<file path="src/rtl/pe_mac_accum_pkg.sv">
// pe_mac_accum_pkg -- shared definitions for the MAC processing element.
//   state_t    : FSM state encoding (IDLE, ACCUM, DRAIN, OUT)
//   DATA_W     : activation operand width
//   COEF_W     : weight operand width
//   PROD_W     : exact signed product width
//   ACC_WIDTH  : accumulator / psum width (equal to the product width)
package pe_mac_accum_pkg;

  localparam int DATA_W    = 16;
  localparam int COEF_W    = 16;
  localparam int PROD_W    = DATA_W + COEF_W;
  localparam int ACC_WIDTH = PROD_W;

  typedef enum logic [1:0] {
    IDLE  = 2'd0,
    ACCUM = 2'd1,
    DRAIN = 2'd2,
    OUT   = 2'd3
  } state_t;

endpackage

</file>
<file path="src/rtl/booth_top.sv">
// booth_top -- combinational signed 16x16 multiplier, radix-4 Booth recoding.
//   a : signed multiplicand (DATA_W)
//   b : signed multiplier   (COEF_W), recoded in overlapping 3-bit groups
//   p : exact signed product (PROD_W)
// The eight partial products are summed in one expression so synthesis can
// build the carry-save (Wallace) reduction tree.
module booth_top
  import pe_mac_accum_pkg::*;
(
  input  logic signed [DATA_W-1:0] a,
  input  logic signed [COEF_W-1:0] b,
  output logic signed [PROD_W-1:0] p
);

  logic        [COEF_W:0]   b_ext;
  logic signed [PROD_W-1:0] a_ext;
  logic signed [PROD_W-1:0] pp;
  logic signed [PROD_W-1:0] sum;

  always_comb begin
    b_ext = {b, 1'b0};
    a_ext = {{(PROD_W-DATA_W){a[DATA_W-1]}}, a};
    sum   = '0;
    pp    = '0;
    for (int i = 0; i < COEF_W/2; i++) begin
      // Booth digit in {-2,-1,0,+1,+2} selected by bits b[2i+1], b[2i], b[2i-1]
      unique case (b_ext[2*i +: 3])
        3'b001, 3'b010: pp = a_ext;
        3'b011:         pp = a_ext <<< 1;
        3'b100:         pp = -(a_ext <<< 1);
        3'b101, 3'b110: pp = -a_ext;
        default:        pp = '0;
      endcase
      sum = sum + (pp <<< (2*i));
    end
    p = sum;
  end

endmodule

</file>
<file path="src/rtl/pe_mac_accum.sv">
// pe_mac_accum -- multiply-accumulate processing element producing one psum
// from cfg_len operand beats.
//   clk, rst             : clock, synchronous active-high reset
//   in_valid / in_ready  : operand beat handshake
//   in_act, in_wgt       : signed 16-bit operands
//   psum_in, cfg_len     : initial accumulator and beat count, taken with the
//                          first beat only (cfg_len 0 means 1)
//   out_valid / out_ready: finished psum handshake
//   out_psum             : accumulated psum (wraps modulo 2^ACC_W)
//   busy                 : high whenever the FSM is not IDLE
module pe_mac_accum
  import pe_mac_accum_pkg::*;
#(
  parameter int LEN_W = 8,
  parameter int ACC_W = ACC_WIDTH
) (
  input  logic                    clk,
  input  logic                    rst,
  input  logic                    in_valid,
  output logic                    in_ready,
  input  logic signed [DATA_W-1:0] in_act,
  input  logic signed [COEF_W-1:0] in_wgt,
  input  logic signed [ACC_W-1:0]  psum_in,
  input  logic        [LEN_W-1:0]  cfg_len,
  output logic                    out_valid,
  input  logic                    out_ready,
  output logic signed [ACC_W-1:0]  out_psum,
  output logic                    busy
);

  function automatic logic signed [ACC_W-1:0] acc_wrap_add(
    input logic signed [ACC_W-1:0] a,
    input logic signed [ACC_W-1:0] b
  );
    // two's complement wrap, intentionally no saturation
    return a + b;
  endfunction

  state_t                    state;
  logic [LEN_W-1:0]          len;
  logic [LEN_W-1:0]          cnt;
  logic                      accept;
  logic                      out_valid_r;

  logic signed [DATA_W-1:0]  act_p0;
  logic signed [COEF_W-1:0]  wgt_p0;
  logic                      vld_p0;
  logic signed [PROD_W-1:0]  prod_mul;
  logic signed [PROD_W-1:0]  prod_p1;
  logic                      vld_p1;
  logic signed [ACC_W-1:0]   acc_p2;

  assign in_ready  = (state == IDLE) || (state == ACCUM);
  assign accept    = in_valid && in_ready;
  assign busy      = (state != IDLE);
  assign out_valid = out_valid_r;
  assign out_psum  = acc_p2;

  always_ff @(posedge clk) begin
    if (rst) begin
      state       <= IDLE;
      len         <= '0;
      cnt         <= '0;
      out_valid_r <= 1'b0;
    end else begin
      unique case (state)
        IDLE: begin
          if (accept) begin
            len <= (cfg_len == '0) ? LEN_W'(1) : cfg_len;
            cnt <= LEN_W'(1);
            state <= (cfg_len <= LEN_W'(1)) ? DRAIN : ACCUM;
          end
        end
        ACCUM: begin
          if (accept) begin
            cnt <= cnt + LEN_W'(1);
            if (cnt + LEN_W'(1) == len) state <= DRAIN;
          end
        end
        DRAIN: begin
          // all beats are in; the last product is the one in p1 with p0 empty
          if (vld_p1 && !vld_p0) begin
            state       <= OUT;
            out_valid_r <= 1'b1;
          end
        end
        OUT: begin
          if (out_ready) begin
            state       <= IDLE;
            out_valid_r <= 1'b0;
          end
        end
        default: state <= IDLE;
      endcase
    end
  end

  // ---- stage p0: operand register at the accept edge ----
  always_ff @(posedge clk) begin
    if (accept) begin
      act_p0 <= in_act;
      wgt_p0 <= in_wgt;
    end
  end

  booth_top u_mult (
    .a (act_p0),
    .b (wgt_p0),
    .p (prod_mul)
  );

  // ---- stage p1: product register ----
  always_ff @(posedge clk) begin
    prod_p1 <= prod_mul;
  end

  always_ff @(posedge clk) begin
    if (rst) begin
      vld_p0 <= 1'b0;
      vld_p1 <= 1'b0;
    end else begin
      vld_p0 <= accept;
      vld_p1 <= vld_p0;
    end
  end

  // ---- stage p2: accumulator, seeded by psum_in on the first beat ----
  always_ff @(posedge clk) begin
    if (rst) begin
      acc_p2 <= '0;
    end else if (state == IDLE && accept) begin
      acc_p2 <= psum_in;
    end else if (vld_p1) begin
      acc_p2 <= acc_wrap_add(acc_p2, prod_p1);
    end
  end

endmodule

</file>
<file path="config.mk">
export PLATFORM = asap7
export DESIGN_NAME = pe_mac_accum
export DESIGN_NICKNAME = d
export VERILOG_FILES = /design/src/rtl/pe_mac_accum_pkg.sv /design/src/rtl/booth_top.sv /design/src/rtl/pe_mac_accum.sv
export SDC_FILE = /design/constraint.sdc
export NUM_CORES = 1
export LEC_CHECK = 0
export BUFFER_PORTS_ARGS = -buffer_cell BUFx2_ASAP7_75t_R
export CAP_MARGIN = 20
export CORE_ASPECT_RATIO = 1.5
export CORE_MARGIN = 2
export CORE_UTILIZATION = 55
export CORNER = WC
export DETAILED_ROUTE_END_ITERATION = 10
export GPL_TIMING_DRIVEN = 0
export PLACE_DENSITY = 0.84
export SLEW_MARGIN = 25
export SYNTH_ARGS = -nofsm -noshare
export SYNTH_HDL_FRONTEND = slang
export SYNTH_SLANG_ARGS = --single-unit
</file>
<file path="constraint.sdc">
# times in ps, capacitances in fF
create_clock -name clk -period 1438 [get_ports clk]
set_clock_uncertainty 20 [all_clocks]
set_input_delay 71.9 -clock clk [delete_from_list [all_inputs] [get_ports clk]]
set_output_delay 71.9 -clock clk [all_outputs]
set_load 1 [all_outputs]
</file>
== Word level (Yosys, flattened, before mapping) ==
Index checks and enable logic that the tools add are counted.

* Flip-flop bits (word level): 117
* Bits in latches: 0
* RAM bits: 0
* Bits in read-only memories: 0
* Output and inout port bits: 35
* Word-level logic and storage cells: 129
* Memories: 0

* $add $sub $neg: 11
* Multiply operators: 0
* Div/mod/pow operators: 0
* Order comparisons: 1
* Equality and inequality tests: 54
* Shift operators: 0
* Mux-type cells: 24
* Bitwise logic cells: 0
* Reduce and logical (&&, ||, !) cells: 29

{| class="wikitable"
|+ Operators with widths
! cell !! count
|-
| $add A32 B32 Y32 || 8
|-
| $pmux W30 S4 || 1
|-
| $pmux W28 S4 || 1
|-
| $pmux W26 S4 || 1
|-
| $pmux W24 S4 || 1
|-
| $pmux W32 S3 || 1
|-
| $pmux W22 S4 || 1
|-
| $pmux W20 S4 || 1
|-
| $pmux W18 S4 || 1
|-
| $mux W32 || 2
|-
| $eq A3 B3 Y1 const B || 21
|-
| $eq A3 B2 Y1 const B || 14
|-
| $neg A16 Y32 || 1
|-
| $neg A17 Y32 || 1
|-
| $reduce_or A2 Y1 || 14
|-
| $mux W8 || 3
|-
| $eq A3 B1 Y1 const B || 7
|-
| $pmux W8 S2 || 1
|-
| $mux W2 || 6
|-
| $add A8 B1 Y8 const B || 1
|-
| $eq A2 B2 Y1 const B || 4
|-
| $eq A8 B8 Y1 || 1
|-
| $le A8 B1 Y1 const B || 1
|-
| $logic_not A8 Y1 || 1
|-
| other kinds (14) || 25
|}

== Longest topological paths before layout ==
Gate-level depths: netlist of the first run.

* Depth in word-level cells: 10
* Mapped depth: 30

== Modules after synthesis ==
Synthesis of the first run repeated with hierarchy kept, for this count alone.

* Cell total of the unflattened synthesis: 2,233
* Area total of the unflattened synthesis: 251.811 µm²

{| class="wikitable"
|+ By module, submodules not included
! module !! times used !! cells each !! area an instance (µm²)
|-
| booth_top || 1 || 1,349 || 142.549
|-
| pe_mac_accum || 1 || 884 || 109.263
|}

== Worst setup path after synthesis of the first run ==
Ideal clock, no wire load.

* Kind: reg-to-reg
* Start point: register act_p0[4]
* End point: register prod_p1[30]
* Library setup time: 28.3 ps
* Arrival: 1,414.1 ps
* Data required time: 1,389.7 ps
* Slack: -24.4 ps
* Stages on the path, launching flop included: 26
* Path buffers: 2
* Period minus slack after synthesis: 1,462.4 ps
* Path through: DFFHQNx1 BUFx6f AND5x2 AND3x1 AND3x1 XNOR2x2 BUFx2 AO221x1 FAx1 INVx1 FAx1 INVx1 FAx1 INVx1 FAx1 INVx1 AND3x1 OAI21x1 AO221x1 OA211x2 OA222x2 AO222x2 AO21x1 OR4x1 OA211x2 XNOR2x2

* Longest elaborated chain between the ends: 9
* Elaborated cells on any way between the ends: 17
* Classes of those cells: add/sub (9); mux (8)

{| class="wikitable"
|+ RTL lines
! element !! line !! text
|-
| start: declaration || pe_mac_accum.sv:45 || <nowiki>logic signed [DATA_W-1:0] act_p0;</nowiki>
|-
| start signal: assignment || pe_mac_accum.sv:101 || <nowiki>act_p0 <= in_act;</nowiki>
|-
| $neg A17 Y32 / $neg A16 Y32 (equally long branches) || booth_top.sv:30, booth_top.sv:31 ||
|-
| $pmux W30 S4 / $pmux W32 S3 (equally long branches) || booth_top.sv:27 || <nowiki>unique case (b_ext[2*i +: 3])</nowiki>
|-
| $add A32 B32 Y32 (6 in series) || booth_top.sv:34 || <nowiki>sum = sum + (pp <<< (2*i));</nowiki>
|-
| $add A32 B32 Y32 * || booth_top.sv:34 ||
|-
| via prod_mul[30] || pe_mac_accum.sv:48 || <nowiki>logic signed [PROD_W-1:0] prod_mul;</nowiki>
|-
| end signal: assignment || pe_mac_accum.sv:114 || <nowiki>prod_p1 <= prod_mul;</nowiki>
|-
| end: declaration || pe_mac_accum.sv:49 || <nowiki>logic signed [PROD_W-1:0] prod_p1;</nowiki>
|}

The timed path passes the listed nets; every way through them passes the cells marked *.
A chain may end at the register's enable or synchronous reset.

== Worst setup path after layout of the first run ==
* Start point: register act_p0[7]
* End point: register prod_p1[31]

Same word-level chain as after synthesis.

==> results of run 1 <==
==> layout by cell type (no fill, tap or decap), types with 28 or more instances in the layout <==
cell type	count
BUFx2	398
INVx1	288
AO21x1	246
NOR2x1	122
FAx1	121
DFFHQNx1	117
AND3x1	99
NAND2x1	99
XNOR2x2	93
AND2x2	91
OA211x2	78
OA21x2	70
XOR2x2	65
MAJx2	64
AO222x2	61
OAI22x1	56
OR2x2	46
OR3x1	46
AO221x1	29
OAI21x1	28
==> worst max-delay path, cell delays in order, from the launching register on <==
cell and delay [ps]:
DFFHQNx1 80, BUFx6f 37, AND4x1 59, NAND3x1 26, OR5x1 106, AND2x4 51, BUFx12f 28, OR2x6 44
AO222x2 78, FAx1 115, FAx1 122, FAx1 73, INVx1 30, FAx1 108, OR2x2 46, MAJx2 42
MAJx2 45, MAJx2 50, MAJx2 45, MAJx2 44, MAJx2 44, MAJx2 46, OA211x2 58, INVx1 14
AND4x2 47
==> layout make-up <==
| class | instances | area (um2) |
|---|---|---|
| Multi-Input combinational cell | 1538 | 184 |
| Fill cell | 2087 | 158 |
| Sequential cell | 117 | 34.1 |
| Timing Repair Buffer | 237 | 17.8 |
| Buffer | 184 | 14.1 |
| Inverter | 292 | 12.9 |
| Clock buffer | 22 | 7.17 |
| Tap cell | 188 | 5.48 |
| Clock inverter | 10 | 1.69 |
==> sequential cells by signal, summed over array words and instances (netlist names) <==
name and flops:
cnt 8, act_p0 16, out_valid 1, prod_p1 32, state 2, out_psum 32, len 8, vld_p0 1
wgt_p0 16, vld_p1 1
==> cells by family (layout without fill, tap and decap cells) <==
group,count (synthesis),in the layout
DFF,117,117
adders and majority gates,185,185
AOI/OAI and AO/OA,640,640
buffers and inverters,479,745
and+or+nand+nor,551,551
xor gates and xnor gates,162,162
==> per-stage QoR <==
stage	TNS [ps]	util	hold slack, ps
2_1_floorplan	0	-	63.3
3_3_place_gp	-613	0.593	68.2
6_report	-109	0.637	6.82
3_5_place_dp	-745	0.594	67.2
5_1_grt	-194	0.637	2.24
4_1_cts	-74.8	0.631	2.27
==> worst paths after layout <==
check / from / end / slack, ps
worst max register to register: act_p0[7]$_DFFE_PP_ / prod_p1[31]$_DFF_P_ / -51
worst min register to register: vld_p0$_SDFF_PP0_ / vld_p1$_SDFF_PP0_ / 68
worst max-delay path: act_p0[7]$_DFFE_PP_ / prod_p1[31]$_DFF_P_ / -51
worst min-delay path: psum_in[26] / out_psum[26]$_SDFFE_PP0P_ / 7
==> per-layer routing <==
layer  global-route usage  vias up  wire (um)
M6               0.000575        4         21
M7                0.00290        -         12
M1                      -     7582          -
M5                 0.0821       24        717
M4                 0.0439      588       1050
M2                  0.238    11200       1840
M3                  0.280     2404       3530
==> what timing repair did <==
item | CTS | global route
gates resized for setup | 21 | 5
setup endpoints to repair | 9 | 5
setup buffers | 40 | 34
hold buffers | 51 | 0
endpoints found under the hold margin | 50 | 0
pin swaps | 36 | 37
==> impl_metrics.py, run 1 <==
metrics = {
    "outcome": {
        "status": "complete, but fails checks",
        "violations": "setup timing",
    },
    "sta": {
        "min_period_ps": 1489,
        "slew_viol_final": 0,
        "rsz0062_at_grt": "true",
        "max_freq_mhz": 671,
        "hold_viol_final": 0,
        "finalWorstSetupSlack_ps": -51.3,
        "slew_headroom": 0.330,
        "tightest_slew_ps": 214,
        "setup_viol": 3,
        "finalCritPeriodShare": 1.04,
    },
    "routing": {
        "wire_per_inst_um": 2.77,
        "routed_wl_um": 7170,
        "antenna_left": 0,
        "drc_errors": 0,
        "num_vias": 21800,
        "vias_per_cell": 8.41,
        "first_pass_iters": 7,
        "drt_iter0_drc": 669,
    },
    "synthesis": {
        "synthXorXnorAreaFrac": 0.107,
        "yosysSeqAreaShare": 0.140,
        "synth_ff_type": "DFFHQNx1",
        "ys_ff_latch": 117,
        "avgSynthCellArea_um2": 0.114,
        "synth_compound_area_frac": 0.305,
        "synth_nets": 2331,
        "synth_top_area_cell": "DFFHQNx1",
        "synth.cell_area_um2": 244,
        "synth.area.top_cells": "DFFHQNx1, FAx1, AO21x1",
        "synthCells": 2134,
        "yosys.area_share.simple": 0.203,
        "synth_top_area_frac": 0.140,
        "synthDistinctLibCells": 44,
        "yosysMostFrequentCell": "INVx1",
        "synth_commonest_cells": "INVx1, AO21x1, BUFx2, NOR2x1, FAx1",
        "synthAdderAreaFrac": 0.136,
        "yosys_warnings": 1,
        "synth_comb_area_leader": "compound AO/OA/AOI/OAI gates",
        "postSynth.asyncResetShare": 0,
    },
    "floorplanning": {
        "core_um2": 434,
        "num_io_pins": 111,
        "die_y_um": 29.8,
        "die_w_um": 21.2,
        "die_area_um2": 631,
        "start_util": 0.561,
        "rows": 94,
    },
    "global_route": {
        "first_global_vias": 19700,
        "grt_max_degree": 17,
        "grt_first_pass_wirelength_um": 10600,
        "grt-ovfl-total": 0,
        "grt_use_total": 0.132,
    },
    "clock_tree": {
        "clockBufferDepth": 2,
        "cts_buffers": 17,
        "cts_sinks": 117,
        "cts_htree_levels": 4,
        "clk_pin_slew_ps": 20,
        "cts-root-buf": "BUFx8",
        "clock_latency_ps": 122,
        "cts_tree": "built",
    },
    "finish": {
        "area_growth_pct": 13.6,
        "stdcell_count": 2588,
        "layout-drive-gt1-share": 0.441,
        "diodes": 0,
        "final_cell_area_um2": 277,
        "nNetsFinal": 2584,
    },
    "place": {
        "gp_congestion": 0.729,
        "post-place-ws_ps": -149,
        "dpl.cell_count": 2433,
        "dpl_cell_area_um2": 258,
        "place_hpwl_um": 5720,
        "io_buffers": 110,
    },
    "hold_path": {
        "hp-class": "in -> reg",
        "min_path_cells": 4,
    },
    "worst_setup_path": {
        "r2r_cells": 24,
        "startpoint_type": "register",
        "critPathCaptureType": "register",
        "worst-setup-path-type": "reg -> reg",
        "critPathRequiredTime_ps": 1514,
        "arrival_ps": 1566,
        "cp_max_fo": 9,
    },
    "job": {
        "cap_violations": 0,
    },
}
Power of run 1 is left out: the tool's default activity adds up to more than one toggle a clock period on the data nets, which glitch-free logic cannot reach.
==> inputs of run 2 (changes only) <==
--- a/config.mk
+++ b/config.mk
@@ -7,14 +7,18 @@
 export LEC_CHECK = 0
 export BUFFER_PORTS_ARGS = -buffer_cell BUFx2_ASAP7_75t_R
 export CAP_MARGIN = 20
+export CELL_PAD_IN_SITES_DETAIL_PLACEMENT = 1
+export CELL_PAD_IN_SITES_GLOBAL_PLACEMENT = 2
 export CORE_ASPECT_RATIO = 1.5
 export CORE_MARGIN = 2
-export CORE_UTILIZATION = 55
+export CORE_UTILIZATION = 36
 export CORNER = WC
 export DETAILED_ROUTE_END_ITERATION = 10
 export GPL_TIMING_DRIVEN = 0
-export PLACE_DENSITY = 0.84
+export PLACE_DENSITY = 0.85
 export SLEW_MARGIN = 25
 export SYNTH_ARGS = -nofsm -noshare
 export SYNTH_HDL_FRONTEND = slang
+export SYNTH_HIERARCHICAL = 1
+export SYNTH_MINIMUM_KEEP_SIZE = 0
 export SYNTH_SLANG_ARGS = --single-unit
==> impl_metrics.py, run 2 <==
metrics = {
    "floorplanning": {
        "num_io_pins": 111,
        "die_area_um2": 931,
        "core_um2": 691,
        "die_y_um": 36.4,
        "rows": 119,
        "die_w_um": 25.6,
        "start_util": 0.365,
    },
    "routing": {
        "vias_per_cell": 7.98,
        "first_pass_iters": 4,
        "wirelength_m2_um": 2610,
        "drc_errors": 0,
        "wl_m4_um": 598,
        "num_vias": 21600,
        "antenna_left": 0,
        "wire_per_inst_um": 3.06,
        "routed_wl_um": 8290,
        "drt_iter0_drc": 406,
        "wl_m3_um": 4530,
    },
    "hold_path": {
        "hp-class": "in -> reg",
    },
    "worst_setup_path": {
        "critPathCaptureType": "register",
        "critPathSlowestCell": "FAx1",
        "cp_slowest_stage_delay_ps": 90,
        "worst-setup-path-type": "reg -> reg",
        "critPathRequiredTime_ps": 1513,
        "arrival_ps": 1477,
        "cpLargestDelayFamily": "simple AND/OR/NAND/NOR gates",
        "crit_buf_inv": 7,
        "startpoint_type": "register",
        "cp_max_fo": 10,
    },
    "global_route": {
        "grt_max_degree": 17,
        "first_global_vias": 20700,
        "grt_first_pass_wirelength_um": 12100,
        "grt-ovfl-total": 0,
        "grt_use_total": 0.105,
    },
    "synthesis": {
        "synth_commonest_cells": "INVx1, AO21x1, BUFx2, AND2x2, FAx1",
        "synth.area.top_cells": "DFFHQNx1, FAx1, AO21x1",
        "synth_top_area_frac": 0.135,
        "synth_ff_type": "DFFHQNx1",
        "yosys_warnings": 33,
        "yosysSeqAreaShare": 0.135,
        "postSynth.asyncResetShare": 0,
        "synthCells": 2233,
        "avgSynthCellArea_um2": 0.113,
        "synth_top_area_cell": "DFFHQNx1",
        "synth.cell_area_um2": 252,
        "synth_nets": 2439,
        "yosysMostFrequentCell": "INVx1",
        "synthDistinctLibCells": 45,
        "ys_ff_latch": 117,
    },
    "finish": {
        "nNetsFinal": 2667,
        "area_growth_pct": 12.8,
        "mostFrequentLayoutCell": "BUFx2",
        "fin_util": 0.411,
        "layout-drive-gt1-share": 0.428,
        "diodes": 0,
        "n_fill_cell": 4536,
        "layout_common_cells": "BUFx2, INVx1, AO21x1, AND2x2, FAx1",
    },
    "sta": {
        "hold_viol_final": 0,
        "min_period_ps": 1401,
        "finalCritPeriodShare": 0.975,
        "max_freq_mhz": 714,
        "slew_viol_final": 0,
        "slew_headroom": 0.384,
        "tightest_slew_ps": 197,
        "setup_viol": 0,
    },
    "clock_tree": {
        "cts-root-buf": "BUFx8",
        "clock_latency_ps": 125,
        "clk_pin_slew_ps": 21,
        "clockBufferDepth": 2,
        "cts_buffers": 17,
        "cts_htree_levels": 4,
        "cts_tree": "built",
        "cts_sinks": 117,
    },
    "job": {
        "cap_violations": 0,
    },
    "outcome": {
        "status": "complete, no violations",
    },
    "place": {
        "place_hpwl_um": 6920,
        "gp_congestion": 0.689,
        "io_buffers": 109,
    },
}
==> run 2: routing by layer <==
layer	track usage	part of all wire	vias to the layer above
M7	0.000836	0.00097	-
M3	0.244	0.55	1313
M6	0.000461	0.00048	2
M2	0.191	0.31	12200
M1	-	-	7849
M5	0.0469	0.065	6
M4	0.0224	0.072	310
==> run 2: through the flow <==
stage	worst slack, ps	TNS, ps	area (um2)	std cells	hold WS, ps
final	36.5	0	284	2712	6.62
after global routing	-2.31	-2.31	284	2712	1.02
after CTS	-1.38	-1.38	281	2684	0.0823
after detailed placement	-115	-682	267	2582	66.7
after global placement	-99.1	-511	267	2580	67.8
after floorplan	30.8	0	252	2233	60.4
==> run 2: cells by family after synthesis <==
logic type | synth area share
AOI/OAI and AO/OA | 0.305
and+or+nand+nor | 0.202
buffers and inverters | 0.121
adders and majority gates | 0.129
xor gates and xnor gates | 0.107
DFF | 0.135
==> run 2: worst paths after layout <==
kind              slack, ps  cells past startpoint           startpoint                    to
hold reg to reg          62                      1    vld_p0$_SDFF_PP0_     vld_p1$_SDFF_PP0_
setup reg to reg         37                     25  act_p0[1]$_DFFE_PP_   prod_p1[25]$_DFF_P_
hold / removal            7                      4           in_act[12]  act_p0[12]$_DFFE_PP_
setup / recovery         37                     25  act_p0[1]$_DFFE_PP_   prod_p1[25]$_DFF_P_
==> run 2: final cells by class <==
cell class | count | area [um2] | share of cell area
multi-input cells | 1557 | 188 | 0.660
clock inverters | 13 | 2.89 | 0.0102
flip-flops and latches | 117 | 34.1 | 0.120
clock buffers | 19 | 6.18 | 0.0218
repair buffers | 209 | 15.4 | 0.0543
inverters | 368 | 16.2 | 0.0570
plain buffers | 191 | 14.7 | 0.0518
well taps | 238 | 6.94 | 0.0244
==> run 2: worst min-delay path: stages <==
cell,delay [ps]
BUFx2,23
BUFx2,27
AND3x1,23
AO21x1,26
==> run 2: repair_timing <==
action	CTS	global route
setup endpoints to repair	11	10
setup buffers	14	27
gates resized for setup	9	20
hold buffers	56	1
hold endpoints to repair	44	1
pin swaps	9	31
Power of run 2 is left out for the same reason.
==> inputs of run 3 (changes only) <==
--- a/config.mk
+++ b/config.mk
@@ -5,7 +5,7 @@
 export SDC_FILE = /design/constraint.sdc
 export NUM_CORES = 1
 export LEC_CHECK = 0
-export BUFFER_PORTS_ARGS = -buffer_cell BUFx2_ASAP7_75t_R
+export BUFFER_PORTS_ARGS = -buffer_cell BUFx3_ASAP7_75t_R
 export CAP_MARGIN = 20
 export CELL_PAD_IN_SITES_DETAIL_PLACEMENT = 1
 export CELL_PAD_IN_SITES_GLOBAL_PLACEMENT = 2
==> impl_metrics.py, run 3 (synthesis results as in run 2) <==
metrics = {
    "finish": {
        "diodes": 0,
        "mostFrequentLayoutCell": "INVx1",
        "nNetsFinal": 2692,
        "ff_latch_area_um2": 34.1,
        "layout-drive-gt1-share": 0.433,
        "multi_input_area_um2": 188,
        "area_growth_pct": 13.9,
        "n_fill_cell": 4545,
        "layout_common_cells": "INVx1, BUFx2, AO21x1, AND2x2, FAx1",
    },
    "sta": {
        "setup_viol": 0,
        "hold_viol_final": 0,
        "slew_viol_final": 0,
        "max_freq_mhz": 716,
        "finalCritPeriodShare": 0.971,
        "finalWorstSetupSlack_ps": 41.7,
        "min_period_ps": 1396,
        "rsz0062_at_grt": "false",
        "tightest_slew_ps": 195,
        "slew_headroom": 0.391,
    },
    "routing": {
        "drc_errors": 0,
        "first_pass_iters": 7,
        "vias_per_cell": 8.01,
        "antenna_left": 0,
        "wire_per_inst_um": 3.06,
        "routed_wl_um": 8380,
        "wl_m4_um": 686,
        "wirelength_m2_um": 2560,
        "wl_m3_um": 4560,
        "routed.top_layer": "M7",
        "drt_iter0_drc": 488,
        "num_vias": 21900,
    },
    "global_route": {
        "grt_first_pass_wirelength_um": 12100,
        "grt_use_total": 0.106,
        "grt_max_degree": 17,
        "first_global_vias": 20900,
        "grt-ovfl-total": 0,
    },
    "place": {
        "post-place-ws_ps": -115,
        "gp_congestion": 0.689,
        "io_buffers": 109,
        "place_hpwl_um": 6940,
    },
    "hold_path": {
        "min_from": "in_wgt[12]",
        "hold_end": "wgt_p0[12]$_DFFE_PP_",
        "hp-class": "in -> reg",
        "min_path_cells": 4,
    },
    "floorplanning": {
        "rows": 119,
        "core_um2": 691,
        "die_y_um": 36.4,
        "start_util": 0.365,
        "die_w_um": 25.6,
        "die_area_um2": 931,
        "num_io_pins": 111,
    },
    "clock_tree": {
        "clk_pin_slew_ps": 20,
        "clockBufferDepth": 2,
        "cts-root-buf": "BUFx8",
        "cts_htree_levels": 4,
        "clock_latency_ps": 123,
        "cts_tree": "built",
        "cts_buffers": 17,
        "cts_sinks": 117,
    },
    "worst_setup_path": {
        "r2r-end": "prod_p1[25]$_DFF_P_",
        "worstReg2RegStart": "act_p0[4]$_DFFE_PP_",
        "startpoint_type": "register",
        "r2r_cells": 24,
        "cp_max_fo": 8,
        "arrival_ps": 1472,
        "worst-setup-path-type": "reg -> reg",
        "r2r_slack_ps": 42,
        "critPathCaptureType": "register",
        "critPathRequiredTime_ps": 1513,
    },
    "job": {
        "cap_violations": 0,
    },
    "outcome": {
        "status": "complete, no violations",
    },
}
## run 3: cell type report
cell class	instances	share of cell area
well taps	238	0.0242
repair buffers	235	0.0665
clock buffers	17	0.0185
flip-flops and latches	117	0.119
inverters	368	0.0562
plain buffers	190	0.0512
clock inverters	15	0.0101
multi-input cells	1557	0.654
## run 3: worst max path at each step
stage,end,cells after the start,start,slack (ps)
4_1_cts,prod_p1[25]$_DFF_P_,25,act_p0[2]$_DFFE_PP_,0.005
3_3_place_gp,prod_p1[25]$_DFF_P_,25,act_p0[2]$_DFFE_PP_,-99
3_5_place_dp,prod_p1[25]$_DFF_P_,25,act_p0[2]$_DFFE_PP_,-115
5_1_grt,prod_p1[25]$_DFF_P_,24,act_p0[2]$_DFFE_PP_,3
6_report,prod_p1[25]$_DFF_P_,24,act_p0[4]$_DFFE_PP_,42
2_1_floorplan,prod_p1[25]$_DFF_P_,25,act_p0[2]$_DFFE_PP_,31
## run 3: what timing repair did
item                       in CTS  in global routing
resized for setup              12                 15
hold endpoints to repair       49                  1
setup endpoints to repair      12                  9
hold buffers                   72                  1
setup buffers                  23                 25
pin swaps                      19                 29
cloned                          0                  2
## run 3: through the flow
step	cells	TNS (ps)	hold WS, ps	instance area (um2)	util
3_5_place_dp	2583	-738	69.9	269	0.389
4_1_cts	2710	0	0.00588	284	0.411
3_3_place_gp	2580	-514	67.7	268	0.389
2_1_floorplan	2233	0	60.4	252	-
5_1_grt	2737	0	0.170	287	0.415
6_report	2737	0	5.30	287	0.415
## run 3: worst max-delay path: stages (launching register included)
cell and delay [ps]:
DFFHQNx1 73, INVx1 50, OR5x1 104, OR5x1 77, BUFx6f 36, OR2x6 46
NOR2x1 60, AO21x1 43, AO32x1 37, AO21x1 38, FAx1 69, INVx1 29
FAx1 62, INVx1 29, FAx1 57, INVx1 30, FAx1 147, MAJx2 73
MAJx2 46, MAJx2 50, OR2x2 38, AND4x1 25, OA21x2 29, OR3x1 47
XNOR2x2 44
## run 3: metal layers
layer  vias to the layer above  track usage
M7                           -     0.000538
M6                           2     0.000593
M5                           2       0.0486
M4                         321       0.0256
M3                        1437        0.246
M2                       12300        0.188
M1                        7901            -
Power of run 3 is left out for the same reason.
